[src/rtl/mas_issue_pkg.sv]
// Shared types for the ALU command issuer: ALU opcode, FIFO entry and FSM state.
package mas_issue_pkg;

  // ALU operand/result width shared with mas_alu_top.
  localparam int MAS_BLEN = 32;

  // Widest tag the FIFO entry can carry; narrower TAGW values use the low bits.
  localparam int MAS_ISSUE_TAGW_MAX = 16;

  typedef enum logic [2:0] {
    MAS_ALU_ADD = 3'd0,
    MAS_ALU_SUB = 3'd1,
    MAS_ALU_AND = 3'd2,
    MAS_ALU_OR  = 3'd3,
    MAS_ALU_XOR = 3'd4
  } type_mas_alu_cmd;

  typedef struct packed {
    type_mas_alu_cmd               op;
    logic [MAS_BLEN-1:0]           op1;
    logic [MAS_BLEN-1:0]           op2;
    logic [MAS_ISSUE_TAGW_MAX-1:0] tag;
  } type_mas_issue_entry;

  typedef enum logic [1:0] {
    ST_IDLE = 2'd0,
    ST_REQ  = 2'd1,
    ST_RESP = 2'd2,
    ST_GAP  = 2'd3
  } type_mas_issue_state;

endpackage

[src/rtl/mas_issue_fifo.sv]
// Synchronous FIFO for issuer commands. Pointers carry one extra wrap bit so
// full and empty are distinguished without a separate counter.
module mas_issue_fifo
  import mas_issue_pkg::*;
#(
  parameter int  DEPTH   = 4,
  parameter type entry_t = type_mas_issue_entry
) (
  input  logic   clk,
  input  logic   rst,
  input  logic   push,
  input  entry_t wr_data,
  input  logic   pop,
  output entry_t rd_data,
  output logic   full,
  output logic   empty
);

  localparam int AW = $clog2(DEPTH);

  logic [AW:0] wr_ptr;
  logic [AW:0] rd_ptr;
  entry_t      mem [DEPTH];

  assign full    = (wr_ptr[AW] != rd_ptr[AW]) && (wr_ptr[AW-1:0] == rd_ptr[AW-1:0]);
  assign empty   = (wr_ptr == rd_ptr);
  assign rd_data = mem[rd_ptr[AW-1:0]];

  // Pointer update; push/pop are gated so a misbehaving caller cannot corrupt state.
  always_ff @(posedge clk) begin
    if (rst) begin
      wr_ptr <= '0;
      rd_ptr <= '0;
    end else begin
      if (push && !full) wr_ptr <= wr_ptr + 1'b1;
      if (pop && !empty) rd_ptr <= rd_ptr + 1'b1;
    end
  end

  // Storage write; contents are don't-care while the slot is not occupied.
  always_ff @(posedge clk) begin
    if (push && !full) mem[wr_ptr[AW-1:0]] <= wr_data;
  end

endmodule

[src/rtl/mas_alu_issuer.sv]
// Issues queued ALU commands one at a time to mas_alu_top, returns the result
// with its tag, and converts a missing mas_alu_ready into an error response.
module mas_alu_issuer
  import mas_issue_pkg::*;
#(
  parameter int DEPTH   = 4,
  parameter int TAGW    = 4,
  parameter int TIMEOUT = 16
) (
  input  logic                clk,
  input  logic                rst,
  input  logic                cmd_valid,
  output logic                cmd_ready,
  input  type_mas_alu_cmd     cmd_op,
  input  logic [MAS_BLEN-1:0] cmd_op1,
  input  logic [MAS_BLEN-1:0] cmd_op2,
  input  logic [TAGW-1:0]     cmd_tag,
  output logic                mas_alu_req,
  output type_mas_alu_cmd     mas_alu_cmd,
  output logic [MAS_BLEN-1:0] mas_alu_op1,
  output logic [MAS_BLEN-1:0] mas_alu_op2,
  input  logic                mas_alu_ready,
  input  logic [MAS_BLEN-1:0] mas_alu_res,
  output logic                rsp_valid,
  input  logic                rsp_ready,
  output logic [MAS_BLEN-1:0] rsp_res,
  output logic [TAGW-1:0]     rsp_tag,
  output logic                rsp_err
);

  // Watchdog only has to reach TIMEOUT-1.
  localparam int WDW = (TIMEOUT > 2) ? $clog2(TIMEOUT) : 1;

  type_mas_issue_state state_q;
  type_mas_issue_state state_d;

  type_mas_issue_entry fifo_wr;
  type_mas_issue_entry fifo_head;
  type_mas_issue_entry issue_p0;
  logic                fifo_push;
  logic                fifo_pop;
  logic                fifo_full;
  logic                fifo_empty;

  logic [WDW-1:0]      wd_q;
  logic                wd_expired;

  logic [MAS_BLEN-1:0] rsp_res_p1;
  logic [TAGW-1:0]     rsp_tag_p1;
  logic                rsp_err_p1;

  // Tag bits above TAGW are zero padding in the shared entry struct.
  logic                tag_hi_unused;
  assign tag_hi_unused = ^(issue_p0.tag >> TAGW);

  // cmd_ready is forced low while reset is asserted so the producer sees a clean 0.
  assign cmd_ready  = !fifo_full && !rst;
  assign fifo_push  = cmd_valid && cmd_ready;
  assign fifo_wr    = '{op: cmd_op, op1: cmd_op1, op2: cmd_op2,
                        tag: MAS_ISSUE_TAGW_MAX'(cmd_tag)};
  assign wd_expired = (wd_q == WDW'(TIMEOUT - 1));

  mas_issue_fifo #(
    .DEPTH   (DEPTH),
    .entry_t (type_mas_issue_entry)
  ) u_fifo (
    .clk     (clk),
    .rst     (rst),
    .push    (fifo_push),
    .wr_data (fifo_wr),
    .pop     (fifo_pop),
    .rd_data (fifo_head),
    .full    (fifo_full),
    .empty   (fifo_empty)
  );

  // FSM state register.
  always_ff @(posedge clk) begin
    if (rst) state_q <= ST_IDLE;
    else     state_q <= state_d;
  end

  // Next-state logic and FIFO pop; ready wins over an expiring watchdog.
  always_comb begin
    state_d  = state_q;
    fifo_pop = 1'b0;
    case (state_q)
      ST_IDLE: begin
        if (!fifo_empty) begin
          fifo_pop = 1'b1;
          state_d  = ST_REQ;
        end
      end
      ST_REQ: begin
        if (mas_alu_ready || wd_expired) state_d = ST_RESP;
      end
      ST_RESP: begin
        if (rsp_ready) state_d = ST_GAP;
      end
      ST_GAP: state_d = ST_IDLE;
      default: state_d = ST_IDLE;
    endcase
  end

  // Stage p0: issue register loaded on pop; watchdog counts REQ cycles from 0.
  always_ff @(posedge clk) begin
    if (rst) begin
      issue_p0 <= '0;
      wd_q     <= '0;
    end else begin
      if (fifo_pop) issue_p0 <= fifo_head;
      wd_q <= (state_q == ST_REQ) ? wd_q + 1'b1 : '0;
    end
  end

  // Stage p1: response capture, written only when leaving REQ so it stays stable in RESP.
  always_ff @(posedge clk) begin
    if (rst) begin
      rsp_res_p1 <= '0;
      rsp_tag_p1 <= '0;
      rsp_err_p1 <= 1'b0;
    end else if (state_q == ST_REQ) begin
      if (mas_alu_ready) begin
        rsp_res_p1 <= mas_alu_res;
        rsp_tag_p1 <= issue_p0.tag[TAGW-1:0];
        rsp_err_p1 <= 1'b0;
      end else if (wd_expired) begin
        rsp_res_p1 <= '0;
        rsp_tag_p1 <= issue_p0.tag[TAGW-1:0];
        rsp_err_p1 <= 1'b1;
      end
    end
  end

  assign mas_alu_req = (state_q == ST_REQ);
  assign mas_alu_cmd = issue_p0.op;
  assign mas_alu_op1 = issue_p0.op1;
  assign mas_alu_op2 = issue_p0.op2;

  assign rsp_valid   = (state_q == ST_RESP);
  assign rsp_res     = rsp_res_p1;
  assign rsp_tag     = rsp_tag_p1;
  assign rsp_err     = rsp_err_p1;

endmodule

[config.mk]
export PLATFORM = asap7
export DESIGN_NAME = mas_alu_issuer
export DESIGN_NICKNAME = d
export VERILOG_FILES = /design/src/rtl/mas_issue_pkg.sv /design/src/rtl/mas_issue_fifo.sv /design/src/rtl/mas_alu_issuer.sv
export SDC_FILE = /design/constraint.sdc
export NUM_CORES = 1
export LEC_CHECK = 0
export BUFFER_PORTS_ARGS = -buffer_cell BUFx4_ASAP7_75t_R
export CELL_PAD_IN_SITES_DETAIL_PLACEMENT = 0
export CELL_PAD_IN_SITES_GLOBAL_PLACEMENT = 1
export CORE_ASPECT_RATIO = 1.25
export CORE_MARGIN = 3
export CORE_UTILIZATION = 30
export CORNER = WC
export CTS_CLUSTER_SIZE = 25
export DETAILED_ROUTE_END_ITERATION = 6
export PLACE_DENSITY_LB_ADDON = 0.08
export SKIP_LAST_GASP = 1
export SLEW_MARGIN = 10
export SYNTH_ARGS = -nofsm -noshare
export SYNTH_HDL_FRONTEND = slang
export SYNTH_SLANG_ARGS = --single-unit
[constraint.sdc]
# times in ps, capacitances in fF
create_clock -name clk -period 515 [get_ports clk]
set_input_delay 25.75 -clock clk [delete_from_list [all_inputs] [get_ports clk]]
set_output_delay 25.75 -clock clk [all_outputs]
set_load 0.5 [all_outputs]
==> qor.txt, run 1 <==
STATUS
---------------------------------------------------------------------------
Outcome ...................................................... finished clean

ROUTE
---------------------------------------------------------------------------
Overall via count from detail_route ..........................        19554
First DRT Iteration DRCs .....................................          350
Average wire per standard cell ............................... 2.63 microns
Drt first pass iters .........................................            4
Routed WL .................................................... 7480 microns
Final ANT Viol Nets ..........................................            0
DRC violations left ..........................................            0
Mean number of vias per cell .................................         6.88

CLOCKING
---------------------------------------------------------------------------
Cell chosen for the clock root ...............................        BUFx8
Clock tree sinks .............................................          404
Clock transition at the registers of the reported paths ......        24 ps
Max H-tree Level .............................................            1
Total CTS buffers ............................................           25
CTS tree .....................................................         done
Maximum clock path buffer count ..............................            3
Clock latency at the later pin of the worst-skew pair ........       137 ps

POWER
---------------------------------------------------------------------------
Worst IR drop on VDD .........................................    0.00338 V
Areal power density over the cells ........................... 9350 nW/um^2
P_leak .......................................................      3.94 uW

CRITICAL PATH
---------------------------------------------------------------------------
Critical Path AT .............................................       620 ps
Crit path kind ...............................................   reg -> reg
Crit path capture type .......................................         flop
Type of element launching the critical path ..................         flop
Worst endpoint required time .................................       624 ps
Maximum net fanout on the critical path ......................           43

PLACEMENT
---------------------------------------------------------------------------
GPL Wtd Cong .................................................        0.520
Number of buffers inserted by port buffering .................          214
Worst setup slack before clock tree synthesis ................     -18.4 ps
HPWL after DPL ............................................... 4460 microns

YOSYS
---------------------------------------------------------------------------
Ranking of synthesized cells by instance count ............... DFFHQNx1, AO21x1, INVx1
Syn Inst Count ...............................................         2126
Share of Yosys cell area claimed by the top area cell type ...        44.0%
Async SR Flop Fraction .......................................           0%
Sequential element share of the synthesized area .............        44.0%
Mean cell area of the mapped netlist .........................  0.126 sq um
Biggest area contributors in the synthesized netlist ......... DFFHQNx1, AOI21x1, AO21x1
Post-synth top area cell .....................................     DFFHQNx1
Most instantiated library cell after synthesis ...............     DFFHQNx1
Number of distinct library cells after synthesis .............           30
Post-Syn Area ................................................    268 sq um
Flip-flop and latch count after synthesis ....................          404
Commonest register cell after synthesis ......................     DFFHQNx1
Synthesized netlist net count ................................         2234
Synth warn ...................................................            1

FLOORPLAN
---------------------------------------------------------------------------
I/O pin count ................................................          215
Core outline area ............................................    879 sq um
Initial standard-cell utilization of the core ................        30.5%
Standard-cell row count ......................................          122
Die H ........................................................ 39.4 microns
X dimension of the die ....................................... 32.7 microns
Floorplan die area ...........................................   1290 sq um

GRT
---------------------------------------------------------------------------
Grt total ovfl ...............................................            0
Via count of the first global-routing pass ...................        18215
First-pass GRT wire length ................................... 10900 microns
GRT Util Overall .............................................        6.69%
Maximum number of pins on one net before global-route repair .           85

FLOW RUN
---------------------------------------------------------------------------
MaxCap Viol Count ............................................            0

TIMING
---------------------------------------------------------------------------
Timing-limited maximum frequency .............................     1960 MHz
Period utilisation layout ....................................        99.2%
RSZ-0062 raised after global routing .........................          yes
Final Hold Fails .............................................            0
Final worst-path setup slack .................................      4.27 ps
Final setup violation count ..................................            0
Final count of pins violating max slew .......................            0
Headroom to the max-slew limit ...............................        24.1%
Final-layout worst hold slack ................................      12.1 ps
Transition time of the tightest slew-check pin ...............       243 ps
Clock period minus final worst setup slack ...................       511 ps
Maximum clock skew at final layout ...........................      12.9 ps

FINISH
---------------------------------------------------------------------------
Fillers ......................................................         4368
Fraction of final layout cells sized beyond drive strength 1 .        33.8%
Ant diodes ...................................................            0
Count of nets after finishing ................................         2629
Layout overhead on the synthesized area ......................        20.0%
Core Util, Final .............................................        36.6%

MIN PATH
---------------------------------------------------------------------------
Classification of the worst-slack hold path ..................    in -> reg

kinds of logic (layout without fill, tap and decap cells):
group | after synthesis | count (layout) | share of synthesized area [%]
buffers and inverters | 531 | 943 | 12.2
AND/OR/NAND/NOR | 493 | 493 | 16.4
XOR/XNOR | 6 | 6 | 0.365
flip-flops | 404 | 404 | 44.0
AO/OA/AOI/OAI | 692 | 692 | 27.1
registers in the layout (all words and copies together), names as in the netlist:
signal	count
issue_p0	4
mas_alu_cmd	3
mas_alu_op1	32
mas_alu_op2	32
rsp_err	1
rsp_res	32
rsp_tag	4
state_q	2
u_fifo.mem	284
u_fifo.rd_ptr	3
u_fifo.wr_ptr	3
wd_q	4
timing repair:
action,4_1_cts,5_1_grt
pin swaps,1,0
hold buffers,378,0
cloned,0,1
gates resized for setup,5,17
endpoints found under the hold margin,321,0
endpoints found under the setup margin,41,108
setup buffers,1,0
worst paths after layout:
path,slack [ps],end,cells after the start,startpoint
min,12,u_fifo.wr_ptr[0]$_SDFFE_PP0P_,5,cmd_valid
min reg2reg,78,rsp_tag[3]$_SDFFE_PP0P_,1,rsp_tag[3]$_SDFFE_PP0P_
max,4,mas_alu_op2[15]$_SDFFE_PP0P_,7,u_fifo.rd_ptr[1]$_SDFFE_PP0P_
max reg2reg,4,mas_alu_op2[15]$_SDFFE_PP0P_,7,u_fifo.rd_ptr[1]$_SDFFE_PP0P_
power by group:
group	internal [uW]	switching, uW	leakage [uW]	total (uW)
Sequential	1150	168	1.18	1320
Combinational	643	479	2.56	1120
Clock	286	272	0.201	558
stage by stage:
step           instances  power (uW)  setup TNS [ps]  area (sq um)
2_1_floorplan       2126        2220               0           268
3_3_place_gp        2419        2410            -280           283
3_5_place_dp        2419        2420            -512           283
4_1_cts             2842        3040               0           320
5_1_grt             2844        3140           -63.5           321
6_report            2844        3000               0           321
critical path, stage by stage, from the launching register on:
cell and delay [ps]:
DFFHQNx3 112, BUFx5 76, BUFx10 66, BUFx16f 58, NAND2x1 28, OA211x2 42, OR3x1 24, AND3x1 36
cells in the final DEF, fill, tap and decap left out, types with 32 or more instances in the layout:
cell type and count:
AOI21x1 219, DFFHQNx1 402, AND3x1 148, NOR2x1 34, NAND2x1 215, INVx1 251
BUFx2 393, AO32x1 32, AO21x1 291, BUFx4 214, OA211x2 143, OR3x1 75
area by class of cell:
| class | instances | area (sq um) | area share (%) |
|---|---|---|---|
| tap | 306 | 8.92 | 2.78 |
| timing repair buffer | 646 | 56.3 | 17.5 |
| multi-input combinational | 1191 | 117 | 36.5 |
| sequential | 404 | 118 | 36.7 |
| clock buffer | 34 | 8.78 | 2.73 |
| inverter | 253 | 11.2 | 3.47 |
| clock inverter | 10 | 1.05 | 0.327 |
per-layer routing:
layer / up-vias / global-route usage (%) / wire length (microns)
M1: 7790 / - / -
M2: 10876 / 15.5 / 3120
M3: 740 / 13.7 / 3580
M4: 148 / 1.63 / 521
M5: 0 / 1.54 / 251
M6: 0 / 0 / 0
M7: - / 0 / 0
No activity file was read; power rests on OpenSTA's default activity.
==> run 2: changes to the inputs <==
Settings changed: RECOVER_POWER from default to 50.
==> run 2 against run 1 <==
Net effect: sequential power about the same; largest cell class unchanged; sequential cell count unchanged; critical path depth unchanged; highest routed layer unchanged.
==> qor.txt, run 2 (synthesis gave the netlist of run 1 again) <==
CRITICAL PATH
----------------------------------------------------------------------------
Critical Path AT ..............................................       619 ps
Critical path origin .......................................... u_fifo.rd_ptr[1]$_SDFFE_PP0P_
Critical path cell sequence ................................... BUFx5 -> BUFx10 -> BUFx16f -> NAND2x1 -> OA211x2 -> OR3x1 -> AND3x1
Maximum net fanout on the critical path .......................           43
Cell at the slowest stage of the critical path ................     DFFHQNx3
Worst r2r path cells ..........................................            7
Setup slack of the worst register-to-register path ............         5 ps
Crit path capture type ........................................         flop
Beginning of the worst register-to-register path .............. u_fifo.rd_ptr[1]$_SDFFE_PP0P_
Crit path kind ................................................   reg -> reg
Reg-to-Reg End ................................................ mas_alu_op2[15]$_SDFFE_PP0P_
Worst endpoint required time ..................................       624 ps
Maximum single-stage delay on the critical path ...............       112 ps
Type of element launching the critical path ...................         flop
Destination of the critical timing path ....................... mas_alu_op2[15]$_SDFFE_PP0P_

POWER
----------------------------------------------------------------------------
Proportion of total power due to net switching ................        30.6%
Areal power density over the cells ............................ 9350 nW/um^2
Worst IR drop on VDD ..........................................    0.00338 V
Net switching component of the power ..........................       919 uW
Clock power share .............................................        18.6%
Total power ...................................................      3000 uW
Combinational cell fraction of total power ....................        37.4%
Internal power ................................................      2080 uW
Share of total power in sequential cells ......................        44.0%
P_leak ........................................................      3.94 uW

GRT
----------------------------------------------------------------------------
Grt total ovfl ................................................            0
GRT Util Overall ..............................................        6.69%
Maximum number of pins on one net before global-route repair ..           85
Via count of the first global-routing pass ....................        18215
First-pass GRT wire length .................................... 10900 microns

FINISH
----------------------------------------------------------------------------
Fillers .......................................................         4369
Most common library cell in the layout ignoring fill and taps .     DFFHQNx1
Core Util, Final ..............................................        36.6%
Fraction of final layout cells sized beyond drive strength 1 ..        33.8%
Ant diodes ....................................................            0
Max FFs per register ..........................................          284
Layout overhead on the synthesized area .......................        20.0%
Leading cell types in the layout, fill and taps excluded ...... DFFHQNx1, BUFx2, AO21x1
Count of nets after finishing .................................         2629

TIMING
----------------------------------------------------------------------------
RSZ-0062 raised after global routing ..........................          yes
Total Neg Setup Slack .........................................         0 ps
Final count of pins violating max slew ........................            0
Final Hold Fails ..............................................            0
Timing-limited maximum frequency ..............................     1960 MHz
Headroom to the max-slew limit ................................        13.5%
Transition time of the tightest slew-check pin ................       277 ps
Final-layout worst hold slack .................................      12.0 ps
Period utilisation layout .....................................        99.0%
Maximum clock skew at final layout ............................      13.1 ps
Final setup violation count ...................................            0
Clock period minus final worst setup slack ....................       510 ps

FLOORPLAN
----------------------------------------------------------------------------
I/O pin count .................................................          215
Core outline area .............................................    879 sq um
Standard-cell row count .......................................          122
Die H ......................................................... 39.4 microns
Initial standard-cell utilization of the core .................        30.5%
X dimension of the die ........................................ 32.7 microns
Floorplan die area ............................................   1290 sq um

ROUTE
----------------------------------------------------------------------------
Mean number of vias per cell ..................................         6.86
Detail Route M4 WL ............................................  521 microns
Average wire per standard cell ................................ 2.63 microns
Overall via count from detail_route ...........................        19518
Drt first pass iters ..........................................            4
Routed WL ..................................................... 7480 microns
First DRT Iteration DRCs ......................................          346
DR WL M3 ...................................................... 3590 microns
Sum of routed wire segments on M2 ............................. 3120 microns
DRC violations left ...........................................            0
Final ANT Viol Nets ...........................................            0
Max Used Layer ................................................           M5

CLOCKING
----------------------------------------------------------------------------
Clock latency at the later pin of the worst-skew pair .........       137 ps
Total CTS buffers .............................................           25
Cell chosen for the clock root ................................        BUFx8
CTS tree ......................................................         done
Max H-tree Level ..............................................            1
Clock transition at the registers of the reported paths .......        24 ps
Clock tree sinks ..............................................          404
Maximum clock path buffer count ...............................            3

MIN PATH
----------------------------------------------------------------------------
Min-delay src .................................................    cmd_valid
Classification of the worst-slack hold path ...................    in -> reg

PLACEMENT
----------------------------------------------------------------------------
GPL Wtd Cong ..................................................        0.520
Number of buffers inserted by port buffering ..................          214
HPWL after DPL ................................................ 4460 microns

STATUS
----------------------------------------------------------------------------
Outcome ....................................................... finished clean

FLOW RUN
----------------------------------------------------------------------------
MaxCap Viol Count .............................................            0

run 2: changes by cell type in the layout (fill, tap and decap cells not counted):
cell	delta
BUFx2	+2
BUFx3	-2
AND2x2	+1
AND2x4	-1
run 2: worst min path at each step:
| stage | to | slack (ps) | depth (start not counted) |
|---|---|---|---|
| 6_report | u_fifo.wr_ptr[0]$_SDFFE_PP0P_ | 12 | 5 |
| 5_1_grt | rsp_res[20]$_SDFFE_PP0P_ | 0.3 | 5 |
| 2_1_floorplan | state_q[0]$_SDFFE_PP0P_ | 38 | 2 |
| 4_1_cts | rsp_res[16]$_SDFFE_PP0P_ | 2 | 5 |
| 3_5_place_dp | rsp_tag[3]$_SDFFE_PP0P_ | 79 | 1 |
| 3_3_place_gp | state_q[0]$_SDFFE_PP0P_ | 79 | 3 |
run 2: layout make-up:
class                      instances  area, sq um  share of cell area [%]
sequential                       404          118                    36.7
multi-input combinational       1191          117                    36.5
timing repair buffer             646         56.3                    17.5
inverter                         253         11.2                    3.47
tap                              306         8.92                    2.78
clock buffer                      34         8.78                    2.73
clock inverter                    10         1.05                   0.327
run 2: power groups by stage:
stage	Sequential (uW)	Clock (uW)	Combinational [uW]
floorplan	1330	0	889
global placement	1350	0	1060
detailed placement	1350	0	1070
CTS	1330	571	1140
global route	1340	593	1210
finish	1320	558	1120
run 2: critical path: cells and delay by family, from the launching register on:
| kind | cells | cell delay, ps |
|---|---|---|
| buffers and inverters | 3 | 200 |
| flip-flops | 1 | 112 |
| AND/OR/NAND/NOR | 3 | 88 |
| AO/OA/AOI/OAI | 1 | 42 |
run 2: per-layer routing:
metal  track usage (%)  vias to the layer above
M1                   -                     7790
M2                15.5                    10843
M3                13.7                      735
M4                1.63                      150
M5                1.54                        0
M6                   0                        0
M7                   0                        -
run 2: per-stage QoR:
stage | instance area, sq um | worst slack, ps | instances
finish | 321 | 5.13 | 2844
global route | 321 | -10.2 | 2844
CTS | 320 | 0.922 | 2842
detailed placement | 283 | -18.4 | 2419
global placement | 283 | -12.7 | 2419
floorplan | 268 | 130 | 2126
run 2: timing repair:
action,in CTS,in global routing
resized for setup,5,17
setup endpoints to repair,41,108
pin swaps,1,0
setup buffers,1,0
hold buffers,378,0
hold endpoints to repair,321,0
gates cloned,0,1
